This design was run with modified .lib files in place of the original ASAP7 PDK's. Gate delays, capacitances and power were changed (see the excerpt below), so these are not the results of the original ASAP7. The PDK's .lef, .gds and wire RC files are unchanged.

===== src/rtl/dcache_req_arbiter.sv =====
// dcache_req_arbiter: round-robin arbiter for two requesters sharing one dcache request port
package dcache_pkg;
  typedef struct packed {
    logic        valid;
    logic [1:0]  mem_op;
    logic [31:0] addr;
    logic [1:0]  size;
    logic [31:0] write_content;
    logic [31:0] pc;
  } DCACHE_REQUEST;
endpackage

module dcache_req_arbiter
  import dcache_pkg::*;
#(
  parameter int CNT_W = 16
) (
  input  logic             clock,
  input  logic             reset_n,
  input  DCACHE_REQUEST    req0_request,
  output logic             req0_stall,
  input  DCACHE_REQUEST    req1_request,
  output logic             req1_stall,
  output DCACHE_REQUEST    cache_request,
  input  logic             cache_stall,
  output logic             grant_id,
  output logic [CNT_W-1:0] conflict_count
);
  DCACHE_REQUEST out_q, out_d, pick;
  logic grant_q, rr_q, load_en, sel, acc, both;
  logic [CNT_W-1:0] cnt_q;

  // Selection: a lone valid requester wins outright, otherwise the round-robin pointer decides
  always_comb begin
    load_en    = !out_q.valid || !cache_stall;
    both       = req0_request.valid && req1_request.valid;
    sel        = (req0_request.valid ^ req1_request.valid) ? req1_request.valid : rr_q;
    pick       = sel ? req1_request : req0_request;
    acc        = load_en && pick.valid;
    out_d      = acc ? pick : '0;
    req0_stall = !(load_en && !sel);
    req1_stall = !(load_en && sel);
  end

  // Output stage, grant, pointer and saturating contention counter; all frozen while the cache stalls a valid packet
  always_ff @(posedge clock or negedge reset_n) begin
    if (!reset_n) begin
      out_q   <= '0;
      grant_q <= 1'b0;
      rr_q    <= 1'b0;
      cnt_q   <= '0;
    end else begin
      if (load_en) out_q <= out_d;
      if (acc) begin
        grant_q <= sel;
        rr_q    <= ~sel;
      end
      if (load_en && both && !(&cnt_q)) cnt_q <= cnt_q + 1'b1;
    end
  end

  assign cache_request  = out_q;
  assign grant_id       = grant_q;
  assign conflict_count = cnt_q;
endmodule


===== config.mk =====
export PLATFORM = asap7
export DESIGN_NAME = dcache_req_arbiter
export DESIGN_NICKNAME = d
export VERILOG_FILES = /design/src/rtl/dcache_req_arbiter.sv
export SDC_FILE = /design/constraint.sdc
export NUM_CORES = 1
export LEC_CHECK = 0
export BUFFER_PORTS_ARGS = -buffer_cell BUFx4_ASAP7_75t_R
export CORE_AREA = 1 1 12.6 18.5
export CORNER = TC
export DETAILED_ROUTE_END_ITERATION = 12
export DIE_AREA = 0 0 13.6 19.5
export PLACE_DENSITY_LB_ADDON = 0.12
export SYNTH_ARGS = -nofsm -noshare
export SYNTH_HDL_FRONTEND = slang
export SYNTH_SLANG_ARGS = --single-unit
export TC_NLDM_LIB_FILES = /design/modified/asap7sc7p5t_AO_RVT_TT_nldm_211120.lib /design/modified/asap7sc7p5t_INVBUF_RVT_TT_nldm_220122.lib /design/modified/asap7sc7p5t_OA_RVT_TT_nldm_211120.lib /design/modified/asap7sc7p5t_SIMPLE_RVT_TT_nldm_211120.lib /design/modified/asap7sc7p5t_SEQ_RVT_TT_nldm_220123.lib

===== constraint.sdc =====
# times in ps, capacitances in fF
create_clock -name clock -period 380 [get_ports clock]
set_input_delay 19 -clock clock [delete_from_list [all_inputs] [get_ports clock]]
set_output_delay 19 -clock clock [all_outputs]
set_load 2 [all_outputs]

===== asap7_excerpts/config.mk =====
# Some lines of asap7/config.mk
# The design's config.mk overrides what is set with ?=.
export DONT_USE_CELLS          = *x1p*_ASAP7* *xp*_ASAP7*
export DONT_USE_CELLS          += SDF* ICG*
export IO_PLACER_H             ?= M4
export IO_PLACER_V             ?= M5
export MIN_ROUTING_LAYER       ?= M2
export MIN_CLK_ROUTING_LAYER   ?= M4
export MAX_ROUTING_LAYER       ?= M7

===== asap7_excerpts/tech.lef =====
# Some lines of asap7/lef/asap7_tech_1x_201209.lef
LAYER M2
  TYPE ROUTING ;
  DIRECTION HORIZONTAL ;
  WIDTH 0.018 ;
  PITCH 0.045 0.036 ;
END M2
LAYER M3
  TYPE ROUTING ;
  DIRECTION VERTICAL ;
  PITCH 0.036 ;
  WIDTH 0.018 ;
END M3
LAYER M4
  TYPE ROUTING ;
  DIRECTION HORIZONTAL ;
  PITCH 0.048 ;
  WIDTH 0.024 ;
END M4
LAYER M5
  TYPE ROUTING ;
  DIRECTION VERTICAL ;
  PITCH 0.048 ;
  WIDTH 0.024 ;
END M5
LAYER M6
  TYPE ROUTING ;
  DIRECTION HORIZONTAL ;
  PITCH 0.064 ;
  WIDTH 0.032 ;
END M6
LAYER M7
  TYPE ROUTING ;
  DIRECTION VERTICAL ;
  PITCH 0.064 ;
  WIDTH 0.032 ;
  TYPE ROUTING ;
  DIRECTION VERTICAL ;
END M7
# Some lines of asap7/lef/asap7sc7p5t_28_R_1x_220121a.lef
SITE asap7sc7p5t
  CLASS CORE ;
  SIZE 0.054 BY 0.270 ;
END asap7sc7p5t

===== asap7_excerpts/setRC.tcl =====
# Some lines of asap7/setRC.tcl
# Resistance in kohm and capacitance in fF, per um of wire. Final timing uses extracted values instead.
set_layer_rc -layer M2 -resistance 4.62311E-02 -capacitance 1.84542E-01
set_layer_rc -layer M3 -resistance 3.63251E-02 -capacitance 1.53955E-01
set_layer_rc -layer M4 -resistance 2.03083E-02 -capacitance 1.89434E-01
set_layer_rc -layer M5 -resistance 1.93005E-02 -capacitance 1.71593E-01
set_layer_rc -layer M6 -resistance 1.18619E-02 -capacitance 1.76146E-01
set_layer_rc -layer M7 -resistance 1.25311E-02 -capacitance 1.47030E-01
set_wire_rc -signal -resistance 3.23151E-02 -capacitance 1.73323E-01
set_wire_rc -clock -resistance 5.13971E-02 -capacitance 1.44549E-01

===== asap7_excerpts/modified/cells.lib =====
/* Modified .lib (not the original ASAP7 values) */
/* Excerpt of the modified library that the flow read. It holds, for a selection of cell families,
   the type with the most instances after synthesis of run 1. Some cells of the worst setup path
   after synthesis of run 1 are included. Some of that path's arcs have their delay table, with only
   the index points near the path's slews and loads. Where several tables fit an arc's edges, the
   slowest sets its delay; tables that set no delay on this path are left out. Further tables are
   examples, with their first few index points only. Units and nominal conditions, the same in each
   file, are given once. Everything else is left out. */
/* /design/modified/asap7sc7p5t_AO_RVT_TT_nldm_211120.lib (modified) */
library (asap7sc7p5t_AO_RVT_TT_nldm_211120) {
  delay_model : table_lookup;
  capacitive_load_unit (1,ff);
  leakage_power_unit : "1pW";
  time_unit : "1ps";
  voltage_unit : "1V";
  nom_voltage : 0.7;
  lu_table_template (delay_template_7x7_x1) {
    variable_1 : input_net_transition;
    variable_2 : total_output_net_capacitance;
  }
  power_lut_template (power_template_7x7_x1) {
    variable_1 : input_transition_time;
    variable_2 : total_output_net_capacitance;
  }
  cell (AO221x1_ASAP7_75t_R) {
    area : 0.1458;
    leakage_power () {
      value : 47.5887;
    }
    pin (Y) {
      direction : output;
      function : "(A1 * A2) + (B1 * B2) + (C)";
      timing () {
        related_pin : "B1";
        timing_sense : positive_unate;
        timing_type : combinational;
        when : "(A1 * !A2 * B2 * !C)";
        cell_rise (delay_template_7x7_x1) {
          index_1 ("20, 40");
          index_2 ("0.72, 1.44, 2.88");
          values ( \
            "51.7356, 58.712, 70.7928", \
            "62.2517, 69.3637, 81.5056" \
          );
        }
      }
      internal_power () {
        related_pin : "C";
        when : "(!A1 * !A2 * !B1 * !B2)";
        rise_power (power_template_7x7_x1) {
          index_1 ("5, 10, 20");
          index_2 ("0.72, 1.44, 2.88");
          values ( \
            "0.0871415, 0.0906453, 0.0939347", \
            "0.0850478, 0.0884013, 0.0919222", \
            "0.0809753, 0.0833562, 0.0860452" \
          );
        }
      }
    }
    pin (A1) {
      direction : input;
      capacitance : 0.429438;
    }
    pin (A2) {
      direction : input;
      capacitance : 0.398221;
    }
    pin (B1) {
      direction : input;
      capacitance : 0.471231;
    }
    pin (B2) {
      direction : input;
      capacitance : 0.441308;
    }
    pin (C) {
      direction : input;
      capacitance : 0.438309;
    }
  }
}
/* /design/modified/asap7sc7p5t_INVBUF_RVT_TT_nldm_220122.lib (modified) */
library (asap7sc7p5t_INVBUF_RVT_TT_nldm_211120) {
  lu_table_template (delay_template_7x7_x1) {
    variable_1 : input_net_transition;
    variable_2 : total_output_net_capacitance;
  }
  cell (BUFx2_ASAP7_75t_R) {
    area : 0.0729;
    leakage_power () {
      value : 87.3126;
    }
    pin (Y) {
      direction : output;
      function : "A";
    }
    pin (A) {
      direction : input;
      capacitance : 0.45948;
    }
  }
  cell (BUFx4f_ASAP7_75t_R) {
    area : 0.11664;
    pin (Y) {
      direction : output;
      function : "A";
      timing () {
        related_pin : "A";
        timing_sense : positive_unate;
        timing_type : combinational;
        cell_rise (delay_template_7x7_x1) {
          index_1 ("10, 20, 40");
          index_2 ("2.88, 5.76");
          values ( \
            "31.3832, 37.1374", \
            "37.1026, 42.7871", \
            "45.9389, 51.8017" \
          );
        }
      }
    }
    pin (A) {
      direction : input;
      capacitance : 0.863603;
    }
  }
  cell (INVx1_ASAP7_75t_R) {
    area : 0.04374;
    leakage_power () {
      value : 23.533;
    }
    pin (Y) {
      direction : output;
      function : "!A";
    }
    pin (A) {
      direction : input;
      capacitance : 0.607529;
    }
  }
  cell (INVx3_ASAP7_75t_R) {
    area : 0.0729;
    pin (Y) {
      direction : output;
      function : "!A";
      timing () {
        related_pin : "A";
        timing_sense : negative_unate;
        timing_type : combinational;
        cell_fall (delay_template_7x7_x1) {
          index_1 ("20, 40");
          index_2 ("5.76, 11.52");
          values ( \
            "21.2578, 30.4459", \
            "28.3859, 39.9849" \
          );
        }
      }
    }
    pin (A) {
      direction : input;
      capacitance : 1.73152;
    }
  }
}
/* /design/modified/asap7sc7p5t_OA_RVT_TT_nldm_211120.lib (modified) */
library (asap7sc7p5t_OA_RVT_TT_nldm_211120) {
  lu_table_template (delay_template_7x7_x1) {
    variable_1 : input_net_transition;
    variable_2 : total_output_net_capacitance;
  }
  power_lut_template (power_template_7x7_x1) {
    variable_1 : input_transition_time;
    variable_2 : total_output_net_capacitance;
  }
  cell (OA21x2_ASAP7_75t_R) {
    area : 0.10206;
    leakage_power () {
      value : 72.907;
    }
    pin (Y) {
      direction : output;
      function : "(A1 * B) + (A2 * B)";
      timing () {
        related_pin : "B";
        timing_sense : positive_unate;
        timing_type : combinational;
        when : "(A1 * !A2)";
        cell_rise (delay_template_7x7_x1) {
          index_1 ("20, 40");
          index_2 ("1.44, 2.88");
          values ( \
            "45.4183, 52.0245", \
            "52.7314, 59.4178" \
          );
        }
      }
      internal_power () {
        related_pin : "B";
        when : "(!A1 * A2)";
        rise_power (power_template_7x7_x1) {
          index_1 ("5, 10");
          index_2 ("1.44, 2.88");
          values ( \
            "0.147604, 0.154736", \
            "0.144457, 0.151375" \
          );
        }
      }
    }
    pin (A1) {
      direction : input;
      capacitance : 0.626793;
    }
    pin (A2) {
      direction : input;
      capacitance : 0.660927;
    }
    pin (B) {
      direction : input;
      capacitance : 0.647099;
    }
  }
}
/* /design/modified/asap7sc7p5t_SIMPLE_RVT_TT_nldm_211120.lib (modified) */
library (asap7sc7p5t_SIMPLE_RVT_TT_nldm_211120) {
  lu_table_template (delay_template_7x7_x1) {
    variable_1 : input_net_transition;
    variable_2 : total_output_net_capacitance;
  }
  cell (AND3x1_ASAP7_75t_R) {
    area : 0.08748;
    leakage_power () {
      value : 50.38;
    }
    pin (Y) {
      direction : output;
      function : "(A * B * C)";
      timing () {
        related_pin : "B";
        timing_sense : positive_unate;
        timing_type : combinational;
        cell_rise (delay_template_7x7_x1) {
          index_1 ("20, 40");
          index_2 ("0.72, 1.44, 2.88");
          values ( \
            "41.9154, 47.8266, 58.0717", \
            "48.1067, 54.2204, 64.6217" \
          );
        }
      }
    }
    pin (A) {
      direction : input;
      capacitance : 0.619243;
    }
    pin (B) {
      direction : input;
      capacitance : 0.580666;
    }
    pin (C) {
      direction : input;
      capacitance : 0.579904;
    }
  }
  cell (MAJx2_ASAP7_75t_R) {
    area : 0.13122;
    leakage_power () {
      value : 117.985;
    }
    pin (Y) {
      direction : output;
      function : "(A * B) + (A * C) + (B * C)";
      timing () {
        related_pin : "A";
        timing_sense : positive_unate;
        timing_type : combinational;
        cell_rise (delay_template_7x7_x1) {
          index_1 ("5, 10, 20");
          index_2 ("1.44, 2.88");
          values ( \
            "29.8749, 35.1761", \
            "31.9085, 37.1992", \
            "36.3679, 41.6379" \
          );
        }
      }
    }
    pin (A) {
      direction : input;
      capacitance : 0.579689;
    }
    pin (B) {
      direction : input;
      capacitance : 1.09388;
    }
    pin (C) {
      direction : input;
      capacitance : 0.93024;
    }
  }
  cell (NAND2x1_ASAP7_75t_R) {
    area : 0.08748;
    leakage_power () {
      value : 41.9683;
    }
    pin (Y) {
      direction : output;
      function : "(!A) + (!B)";
    }
    pin (A) {
      direction : input;
      capacitance : 1.20802;
    }
    pin (B) {
      direction : input;
      capacitance : 1.2082;
    }
  }
  cell (NAND2x2_ASAP7_75t_R) {
    area : 0.1458;
    pin (Y) {
      direction : output;
      function : "(!A) + (!B)";
      timing () {
        related_pin : "A";
        timing_sense : negative_unate;
        timing_type : combinational;
        cell_rise (delay_template_7x7_x1) {
          index_1 ("20, 40");
          index_2 ("1.44, 2.88, 5.76");
          values ( \
            "22.9998, 27.4743, 36.0678", \
            "31.1499, 37.1666, 47.1666" \
          );
        }
      }
    }
    pin (A) {
      direction : input;
      capacitance : 2.3449;
    }
    pin (B) {
      direction : input;
      capacitance : 2.48821;
    }
  }
  cell (NOR2x1_ASAP7_75t_R) {
    area : 0.08748;
    leakage_power () {
      value : 50.8789;
    }
    pin (Y) {
      direction : output;
      function : "(!A * !B)";
      timing () {
        related_pin : "A";
        timing_sense : negative_unate;
        timing_type : combinational;
        cell_rise (delay_template_7x7_x1) {
          index_1 ("5, 10, 20");
          index_2 ("0.72, 1.44");
          values ( \
            "12.2499, 15.953", \
            "14.2345, 17.9669", \
            "17.3855, 21.5386" \
          );
        }
      }
    }
    pin (A) {
      direction : input;
      capacitance : 1.1816;
    }
    pin (B) {
      direction : input;
      capacitance : 1.20027;
    }
  }
  cell (OR3x1_ASAP7_75t_R) {
    area : 0.08748;
    leakage_power () {
      value : 58.284;
    }
    pin (Y) {
      direction : output;
      function : "(A) + (B) + (C)";
      timing () {
        related_pin : "A";
        timing_sense : positive_unate;
        timing_type : combinational;
        cell_rise (delay_template_7x7_x1) {
          index_1 ("5, 10");
          index_2 ("0.72, 1.44");
          values ( \
            "15.0343, 18.4924", \
            "16.9279, 20.3794" \
          );
        }
      }
    }
    pin (A) {
      direction : input;
      capacitance : 0.757132;
    }
    pin (B) {
      direction : input;
      capacitance : 0.707919;
    }
    pin (C) {
      direction : input;
      capacitance : 0.708285;
    }
  }
  cell (TIEHIx1_ASAP7_75t_R) {
    area : 0.04374;
    leakage_power () {
      value : 0.306892;
    }
    pin (H) {
      direction : output;
      function : "1";
    }
  }
  cell (XNOR2x2_ASAP7_75t_R) {
    area : 0.16038;
    leakage_power () {
      value : 104.076;
    }
    pin (Y) {
      direction : output;
      function : "(A * B) + (!A * !B)";
      timing () {
        related_pin : "A";
        timing_sense : positive_unate;
        timing_type : combinational;
        when : "B";
        cell_rise (delay_template_7x7_x1) {
          index_1 ("5, 10, 20");
          index_2 ("1.44, 2.88, 5.76");
          values ( \
            "35.7506, 41.784, 52.1453", \
            "37.6355, 43.6682, 54.0315", \
            "41.3058, 47.3184, 57.6432" \
          );
        }
      }
    }
    pin (A) {
      direction : input;
      capacitance : 0.943475;
    }
    pin (B) {
      direction : input;
      capacitance : 0.912138;
    }
  }
}
/* /design/modified/asap7sc7p5t_SEQ_RVT_TT_nldm_220123.lib (modified) */
library (asap7sc7p5t_SEQ_RVT_TT_nldm_220123) {
  lu_table_template (delay_template_7x7) {
    variable_1 : input_net_transition;
    variable_2 : total_output_net_capacitance;
  }
  power_lut_template (passive_power_template_7x1) {
    variable_1 : input_transition_time;
  }
  cell (DFFASRHQNx1_ASAP7_75t_R) {
    area : 0.37908;
    leakage_power () {
      value : 176.019;
    }
    pin (QN) {
      direction : output;
      function : "IQN";
      timing () {
        related_pin : "CLK";
        timing_sense : non_unate;
        timing_type : rising_edge;
        cell_rise (delay_template_7x7) {
          index_1 ("5, 10");
          index_2 ("0.72, 1.44, 2.88");
          values ( \
            "60.0046, 66.0729, 76.0519", \
            "62.0225, 68.0889, 78.0746" \
          );
        }
      }
    }
    pin (CLK) {
      direction : input;
      capacitance : 0.569366;
      internal_power () {
        when : "(!D * !RESETN * !SETN * !QN)";
        rise_power (passive_power_template_7x1) {
          index_1 ("5, 10, 20");
          values ( \
            "0.275024, 0.272031, 0.267005" \
          );
        }
      }
    }
    pin (D) {
      direction : input;
      capacitance : 0.690865;
    }
    pin (RESETN) {
      direction : input;
      capacitance : 0.909942;
    }
    pin (SETN) {
      direction : input;
      capacitance : 1.32772;
    }
    ff (IQN,IQNN) {
      clear : "!SETN";
      clocked_on : "CLK";
      next_state : "!D";
      preset : "!RESETN";
    }
  }
}

# results with the modified .lib
### Use of the excerpt's cells after synthesis of run 1

Cells by type:

| cell | count | area of all instances (µm²) |
|---|---|---|
| DFFASRHQNx1 | 119 | 45.111 |
| INVx1 | 119 | 5.205 |
| OA21x2 | 104 | 10.614 |
| AO221x1 | 101 | 14.726 |
| BUFx2 | 32 | 2.333 |
| BUFx4f | 10 | 1.166 |
| NOR2x1 | 10 | 0.875 |
| OR3x1 | 10 | 0.875 |
| XNOR2x2 | 9 | 1.443 |
| NAND2x1 | 4 | 0.350 |
| AND3x1 | 2 | 0.175 |
| NAND2x2 | 1 | 0.146 |
| MAJx2 | 1 | 0.131 |
| INVx3 | 1 | 0.073 |
| TIEHIx1 | 1 | 0.044 |
| types not in the excerpt (14) | 25 | 2.726 |
| all cells | 549 | 85.993 |

### Slew, load and delay along the worst setup path after synthesis of run 1

OpenSTA, ideal clock, no wires.

| launch | value |
|---|---|
| path kind | register to register |
| launch clock arrival | 0.0 ps |

Arc by arc:

| cell | pins | edge in and out | slew at the input (ps) | load capacitance (fF) | cell delay (ps) | arrival at the output (ps) |
|---|---|---|---|---|---|---|
| DFFASRHQNx1 | CLK->QN | rise->rise | 0.0 | 1.73 | 66.1 | 66.1 |
| INVx3 | A->Y | rise->fall | 33.9 | 6.00 | 26.7 | 92.7 |
| NAND2x2 | A->Y | fall->rise | 30.1 | 3.41 | 34.1 | 126.8 |
| AND3x1 | B->Y | rise->rise | 38.2 | 1.03 | 50.2 | 177.0 |
| BUFx6f | A->Y | rise->rise | 25.6 | 8.64 | 44.4 | 221.4 |
| BUFx4f | A->Y | rise->rise | 29.8 | 4.71 | 45.1 | 266.6 |
| AO221x1 | B1->Y | rise->rise | 25.9 | 0.65 | 54.1 | 320.7 |
| OA21x2 | B->Y | rise->rise | 24.9 | 0.69 | 43.8 | 364.4 |

| at the end point | value |
|---|---|
| arrival time | 364.4 ps |
| data required time | 347.5 ps |
| slack | -17.0 ps |

# results with the modified .lib
==> results of run 1 <==
[worst max-delay path, stage by stage, from the launching register on]
cell,delay [ps]
DFFASRHQNx1,79
INVx3,25
BUFx6f,36
AND2x4,34
BUFx3,52
BUFx12f,56
AO221x1,62
OA21x2,48
[Yosys cell counts]
| library cell | number | area [µm²] |
|---|---|---|
| AND2x2 | 1 | 0.08748 |
| AND3x1 | 2 | 0.1750 |
| AND5x1 | 1 | 0.1166 |
| AO211x2 | 1 | 0.2333 |
| AO21x1 | 3 | 0.2624 |
| AO221x1 | 101 | 14.73 |
| AOI21x1 | 3 | 0.3499 |
| BUFx2 | 32 | 2.333 |
| BUFx3 | 4 | 0.3499 |
| BUFx4f | 10 | 1.166 |
| BUFx6f | 1 | 0.1458 |
| DFFASRHQNx1 | 119 | 45.11 |
| INVx1 | 119 | 5.205 |
| INVx2 | 1 | 0.05832 |
| INVx3 | 1 | 0.07290 |
| MAJx2 | 1 | 0.1312 |
| NAND2x1 | 4 | 0.3499 |
| NAND2x2 | 1 | 0.1458 |
| NOR2x1 | 10 | 0.8748 |
| NOR3x1 | 1 | 0.1604 |
| OA21x2 | 104 | 10.61 |
| OA22x2 | 1 | 0.1458 |
| OAI21x1 | 1 | 0.1166 |
| OR2x2 | 2 | 0.1750 |
| OR3x1 | 10 | 0.8748 |
| OR4x1 | 4 | 0.4082 |
| OR5x1 | 1 | 0.1166 |
| TIEHIx1 | 1 | 0.04374 |
| XNOR2x2 | 9 | 1.443 |
[timing repair]
item / in CTS / in global routing
hold buffers: 234 / 70
setup buffers: 8 / 5
setup endpoints to repair: 103 / 123
cloned: 13 / 2
pin swaps: 6 / 3
endpoints found under the hold margin: 225 / 60
[final cells by class]
type	count	area share (%)
sequential	119	27.83
clock buffer	18	2.149
inverter	121	3.292
tap	128	2.302
timing repair buffer	697	40.42
clock inverter	14	1.250
tie	119	3.211
multi-input combinational	261	19.55
[cells by family after synthesis]
| kind of cell | count (synthesis) | synth area share [%] |
|---|---|---|
| buffers and inverters | 168 | 10.85 |
| AND/OR/NAND/NOR | 37 | 4.052 |
| XOR/XNOR | 9 | 1.679 |
| flip-flops | 119 | 52.46 |
| other | 1 | 0.05086 |
| AO/OA/AOI/OAI | 214 | 30.76 |
| adder cells (fa/ha/maj) | 1 | 0.1526 |
[worst paths after layout]
kind	from	end	slack, ps	cells past startpoint
min in group asynchronous	reset_n	cache_request[87]	4	5
max	cache_request[100]	cache_request[11]	-48	7
max reg2reg	cache_request[100]	cache_request[11]	-48	7
max in group asynchronous	reset_n	cache_request[27]	307	5
min	req0_request[43]	cache_request[43]	3	4
min reg2reg	cache_request[37]	cache_request[37]	105	2
[power breakdown]
group          switching (mW)  internal [mW]  leakage, nW
Sequential             0.0218          0.388         12.9
Clock                   0.195          0.183         4.11
Combinational           0.217          0.264         59.8
[through the flow]
step / TNS (ps) / util (%)
6_report: -3578 / 81.18
5_1_grt: -4352 / 81.18
4_1_cts: -3623 / 77.86
3_5_place_dp: -3128 / 64.30
3_3_place_gp: -2756 / 64.30
2_1_floorplan: -1292 / -
[metal layers]
metal	track usage, %	up-vias
M6	0	0
M2	26.69	4969
M5	6.220	2
M7	0	-
M4	4.856	225
M1	-	3390
M3	30.71	940
[state kept, by name, summed over array words and instances (netlist names)]
name	flops
rr_q	1
conflict_count	16
grant_id	1
cache_request	101
==> run summary, run 1 <==
The die height came out at 19.50 µm. The logs give -47.62 ps for the smallest setup slack after layout and 31.70 µm² for the combined area of the multi-input logic cells. For this design the static power due to leakage is 76.84 nW. The maximum number of pins on one net before global-route repair is 46, and the minimum clock period after layout is 427.6 ps.

Setup repair after global routing could not meet its margin everywhere. STA classifies the critical path endpoint as a flop. Synthesis inferred 119 register bits.

For the number of buffers added by the clock tree synthesis step, the log shows 17. The most common library cell in the layout ignoring fill and taps was BUFx4. Detailed routing placed a total of 1705 µm of wire on M3.

In the final layout, the share of cells above drive strength 1 is 63.23%. Count of final max-slew check failures: 0. The M4 wire length was 411 µm; the actual slew at the worst max-slew pin was 144.9 ps.

For this run, the detailed router's first-pass iteration total came to 4. For the worst slack at placement, the log shows -46.26 ps. In this run, the number of DRC markers left after iteration 0 of detailed routing was 241. Root buffer cell: BUFx4.

Overall power consumption after layout is estimated at 1.268 mW. The clock tree synthesis step divided the H-tree into 4 levels. The run finished, with violations left. The final critical path takes up 112.5% of the cycle. For the sequential cell area, the log shows 45.11 µm². The count of nets left with antenna violations once routing finished came out at 0. The final reports fail on negative setup slack.

The netlist area before placement was 85.99 µm². Max capacitance violation total: 0. The largest clock skew in the final design came out at 9.816 ps. The later pin in the worst-skew pair is clocked with a latency of 149 ps. Across every metal layer, demand over resource in global routing totals 14.06%. After clock tree synthesis, the clock-pin slew on the worst setup and hold paths is 29 ps. The logs give 919 µm for the wire length the detailed router placed on M2 and 1 for the number of warnings printed during yosys synthesis. Counting every instance in the synthesized netlist gives 549.

The synthesized netlist contains 29 unique library cells. During placement, the flow inserted port buffers numbering 324. The area of the core region is 199.7 µm². TritonCTS built the clock tree. The biggest fanout along the worst timing path was 34. Once the floorplan was initialized, standard cells occupied 43.06% of the core.

For the timing-limited maximum frequency, the log shows 2339 MHz. The worst-case IR drop observed on VDD is 0.003213 V. The first global-routing pass estimated 4612 µm of wire. In the routed layout, each cell is associated on average with a via count of 6.450. The tools report the post-detailed-placement cell area as 128.4 µm².

Dividing total power by cell area gives a power density of 7821 nW/µm². The maximum clock insertion buffer count is 2, and the count of unresolved DRC violations after routing is 0. The path class of the tightest hold or removal check is in2reg. For this run, the post-layout net count is 1541. The layout-stage area growth over the synthesis result came out at 88.52%.

The final hold violation count is 0. In this run the count of I/O pins placed on the die edge is 325. The number of global-route vias before repair is 8803, and the required time at the worst-slack endpoint is 503 ps. The number of setup violations in the final report is 111. Sequential elements use 52.46% of the synthesized area. The critical path class was reg2reg. Dividing the detail-routed wire length by the instance count gives 2.216 µm.

The clock drives 119 sinks. After floorplanning, the core was divided into 64 placement rows. The final hold slack was 2.758 ps; the number of cells in the design after placement was 1113. The library cells used most frequently in the layout, excluding fill and tap cells, are 322 x BUFx4, 303 x BUFx2, 119 x INVx1, 119 x DFFASRHQNx1, 119 x TIEHIx1.

The logs give 828 for the filler cell count and 0.5718 for the placer's final routability congestion estimate. The overflow left after global routing is 0, and the final cell count without fillers is 1477. The overall die width works out to 13.60 µm. The routed design has 3273 µm of wire.

In this run the mean area of a mapped cell was 0.1566 µm². Die area: 265.2 µm². The worst relative slew slack came out at 54.71%.

The run gives 0 as the number of antenna repair diodes. Summing all non-filler instances in the final layout gives an area of 162.1 µm². STA puts the critical path data arrival time at 550 ps.

STA classifies the critical path startpoint as a flop. The routed layout has 9526 vias. The HPWL after detailed placement is 1920 µm.
Note: power is estimated with default switching activity, not from simulation.
==> inputs of run 2 (changes only) <==
--- a/config.mk
+++ b/config.mk
@@ -6,10 +6,11 @@
 export NUM_CORES = 1
 export LEC_CHECK = 0
 export BUFFER_PORTS_ARGS = -buffer_cell BUFx4_ASAP7_75t_R
-export CORE_AREA = 1 1 12.6 18.5
+export CORE_AREA = 1 1 12.4 18.3
 export CORNER = TC
+export CTS_BUF_LIST = BUFx4_ASAP7_75t_R
 export DETAILED_ROUTE_END_ITERATION = 12
-export DIE_AREA = 0 0 13.6 19.5
+export DIE_AREA = 0 0 13.4 19.3
 export PLACE_DENSITY_LB_ADDON = 0.12
 export SYNTH_ARGS = -nofsm -noshare
 export SYNTH_HDL_FRONTEND = slang
# results with the modified .lib
==> run 2 against run 1 <==
The flow still finishes with violations (negative setup slack). Critical path type unchanged. Cell count down 5.3%. Sequential power about the same. Clock skew down 0.90 ps. Routed wire length down 8.7%. First-iteration DRC count down 5.8%. Power down 13%. Worst hold slack better by 5.3 ps. Largest cell class unchanged. Combinational power down 6.0%. Register-to-register slack better by 4 ps. Die area down 2.5%. Critical path depth unchanged.
==> run summary, run 2 (synthesis results as in run 1) <==
Maximum number of pins on one net before global-route repair: 52 (+13%). The biggest fanout along the worst timing path is 23 (-32%). The worst setup path is captured at a flop. Clock tree synthesis selected as its root buffer the cell BUFx4. Timing-limited maximum frequency: 2363 MHz (+1.0%).

The run gives 63 (-1.6%) as the floorplan row count. The logs give -40.22 ps (+6.041 ps) for the worst slack at placement and 8.918 ps (-0.8978 ps) for the largest clock skew in the final design. Die height: 19.30 µm (-1.0%).

Overflow left after global routing: 0 (unchanged). Maximum vdd ir drop: 0.002736 V (-15%). The run gives 397 µm (-3.4%) as the M4 wire length. For the H-tree depth, the log shows 4 (unchanged). The count of final max-slew check failures came out at 0 (unchanged).

The critical path class was reg2reg. The logs give 17 (unchanged) for the number of buffers added by the clock tree synthesis step and 2987 µm (-8.7%) for the final wirelength. The minimum clock period after layout was 423.2 ps (-4.371 ps); the layout cell share with drive strength beyond 1 was 60.96% (-2.3 points). The clock-pin slew on the worst setup and hold paths is 44 ps (+15 ps), and the detailed-route via count is 8947 (-6.1%). The average vias per placed instance is 6.395 (-0.84%), and the number of global-route vias before repair is 8490 (-3.6%).

The average routed wire per standard cell works out to 2.135 µm (-3.6%). For the final hold violation count, the log shows 0 (unchanged). For the final HPWL from detailed placement, the log shows 1885 µm (-1.8%). The number of routed nets with antenna violations is 0 (unchanged), and the number of port buffers is 324 (unchanged).

The sum of M3 wire segment lengths after detailed routing is 1526 µm (-10%). The number of flip-flops in the largest register was 101 (unchanged). The startpoint class of the critical path is a flop.

The tools report the number of antenna repair diodes as 0 (unchanged). The run gives 192.9 µm² (-3.4%) as the area of the core region. The wire length of the first global-routing pass is 4325 µm (-6.2%). The count of unresolved DRC violations after routing was 0 (unchanged); the overall die width was 13.40 µm (-1.5%). The final net count came out at 1466 (-4.9%). The logs give 1.097 mW (-13%) for the total power after layout and 1399 (-5.3%) for the final cell count without fillers.

Leaving out fill and tap cells, the most frequent cell in the layout is BUFx4. The final reports fail on negative setup slack. For the worst relative slew slack, the log shows 51.88% (-2.8 points). Number of cells in the design after placement: 1111 (-0.18%).

Setup repair after global routing could not meet its margin everywhere. The tools report the initial cell density of the core as 44.58% (+1.5 points). The number of setup violations in the final report came out at 110 (-0.90%). The top cell types in the final layout, fill and taps aside, are 338 x BUFx4, 244 x BUFx2, 121 x INVx1, 119 x DFFASRHQNx1, 119 x TIEHIx1.

The maximum clock insertion buffer count was 2 (unchanged); the number of I/O pins was 325 (unchanged). For the data arrival time at the worst-slack endpoint, the log shows 537 ps (-13 ps). The actual slew at the worst max-slew pin was 154.0 ps (+9.061 ps). The required time at the worst-slack endpoint came out at 494 ps (-8 ps). TritonCTS built the clock tree. The run gives 119 (unchanged) as the number of clock sinks seen by CTS. The topmost layer with routed signal wires was M5. The tools report the placer's final routability congestion estimate as 0.5776 (+1.0%).

The smallest setup slack after layout came out at -43.25 ps (+4.371 ps). The run finished, with violations left. The register-to-register setup slack is -43 ps (+4 ps), and the power density over cell area is 7207 nW/µm² (-7.8%). For the wire length the detailed router placed on M2, the log shows 841 µm (-8.5%).

For the die area, the log shows 258.6 µm² (-2.5%). The leakage power figure is 69.02 nW (-10%). The final setup TNS is -3335 ps (+243.0 ps), and the final core utilization is 78.90% (-2.3 points). The latest clock arrival within the worst-skew pair is 137 ps (-12 ps). The initial detailed-routing violation count came out at 227 (-5.8%).

The run gives 4 (unchanged) as the count of TritonRoute iterations in the first routing pass. The tools report the overall track demand over capacity in global routing as 13.46% (-0.60 points). The part of the cycle the worst path needs was 111.4% (-1.2 points); the layout-stage area growth over the synthesis result was 76.97%. Max capacitance violation total: 0 (unchanged). In this run the worst hold path is classified as in2reg.
## run 2: cell types whose count changed in the layout (fill, tap and decap cells not counted), moves of 4 or more
cell     previous run  this run
BUFx10             18         1
INVx5               5         1
BUFx6f             26        18
BUFx4             322       338
INVx3               1         5
BUFx12f            12         7
BUFx2             303       244
## run 2: cell type report
| class | count | area, µm² |
|---|---|---|
| Clock buffer | 17 | 1.735 |
| Inverter | 121 | 5.336 |
| Tap cell | 126 | 3.674 |
| Clock inverter | 14 | 1.006 |
| Sequential cell | 119 | 45.11 |
| Tie cell | 119 | 5.205 |
| Fill cell | 839 | 40.71 |
| Timing Repair Buffer | 622 | 58.36 |
| Multi-Input combinational cell | 261 | 31.76 |
## run 2: timing repair
action,CTS,global route
pin swaps,4,0
hold endpoints to repair,194,31
setup endpoints to repair,107,121
hold buffers,207,38
gates cloned,7,0
setup buffers,5,0
## run 2: path summary, 6_finish.rpt
path,depth (start not counted),end,startpoint
max reg2reg,7,cache_request[95],cache_request[100]
min reg2reg,2,cache_request[72],cache_request[72]
min in group asynchronous,5,cache_request[75],reset_n
max in group asynchronous,5,rr_q,reset_n
max,7,cache_request[95],cache_request[100]
min,4,cache_request[83],req0_request[83]
## run 2: power breakdown
part	switching (mW)	internal, mW
registers	0.0212	0.387
logic	0.207	0.245
clock network	0.158	0.0794
total	0.386	0.711
## run 2: worst max-delay path, cell delays in order, from the launching register on
cell         delay (ps)
DFFASRHQNx1          83
INVx3                25
BUFx6f               36
AND2x4               32
BUFx3                59
BUFx12f              58
AO221x1              55
OA21x2               48
## run 2: metal layers
metal,vias up,GRT usage [%]
M1,3239,-
M2,4636,25.79
M3,863,28.25
M4,209,5.723
M5,0,6.358
M6,0,0
M7,-,0
## run 2: per-stage QoR
| stage | cell area [µm²] | hold slack (ps) |
|---|---|---|
| after global placement | 128.3 | 49.60 |
| after detailed placement | 128.3 | 48.87 |
| final | 152.2 | 8.095 |
| after global routing | 152.2 | -1.835 |
| after floorplan | 91.26 | -5.760 |
| after CTS | 149.2 | 2.591 |
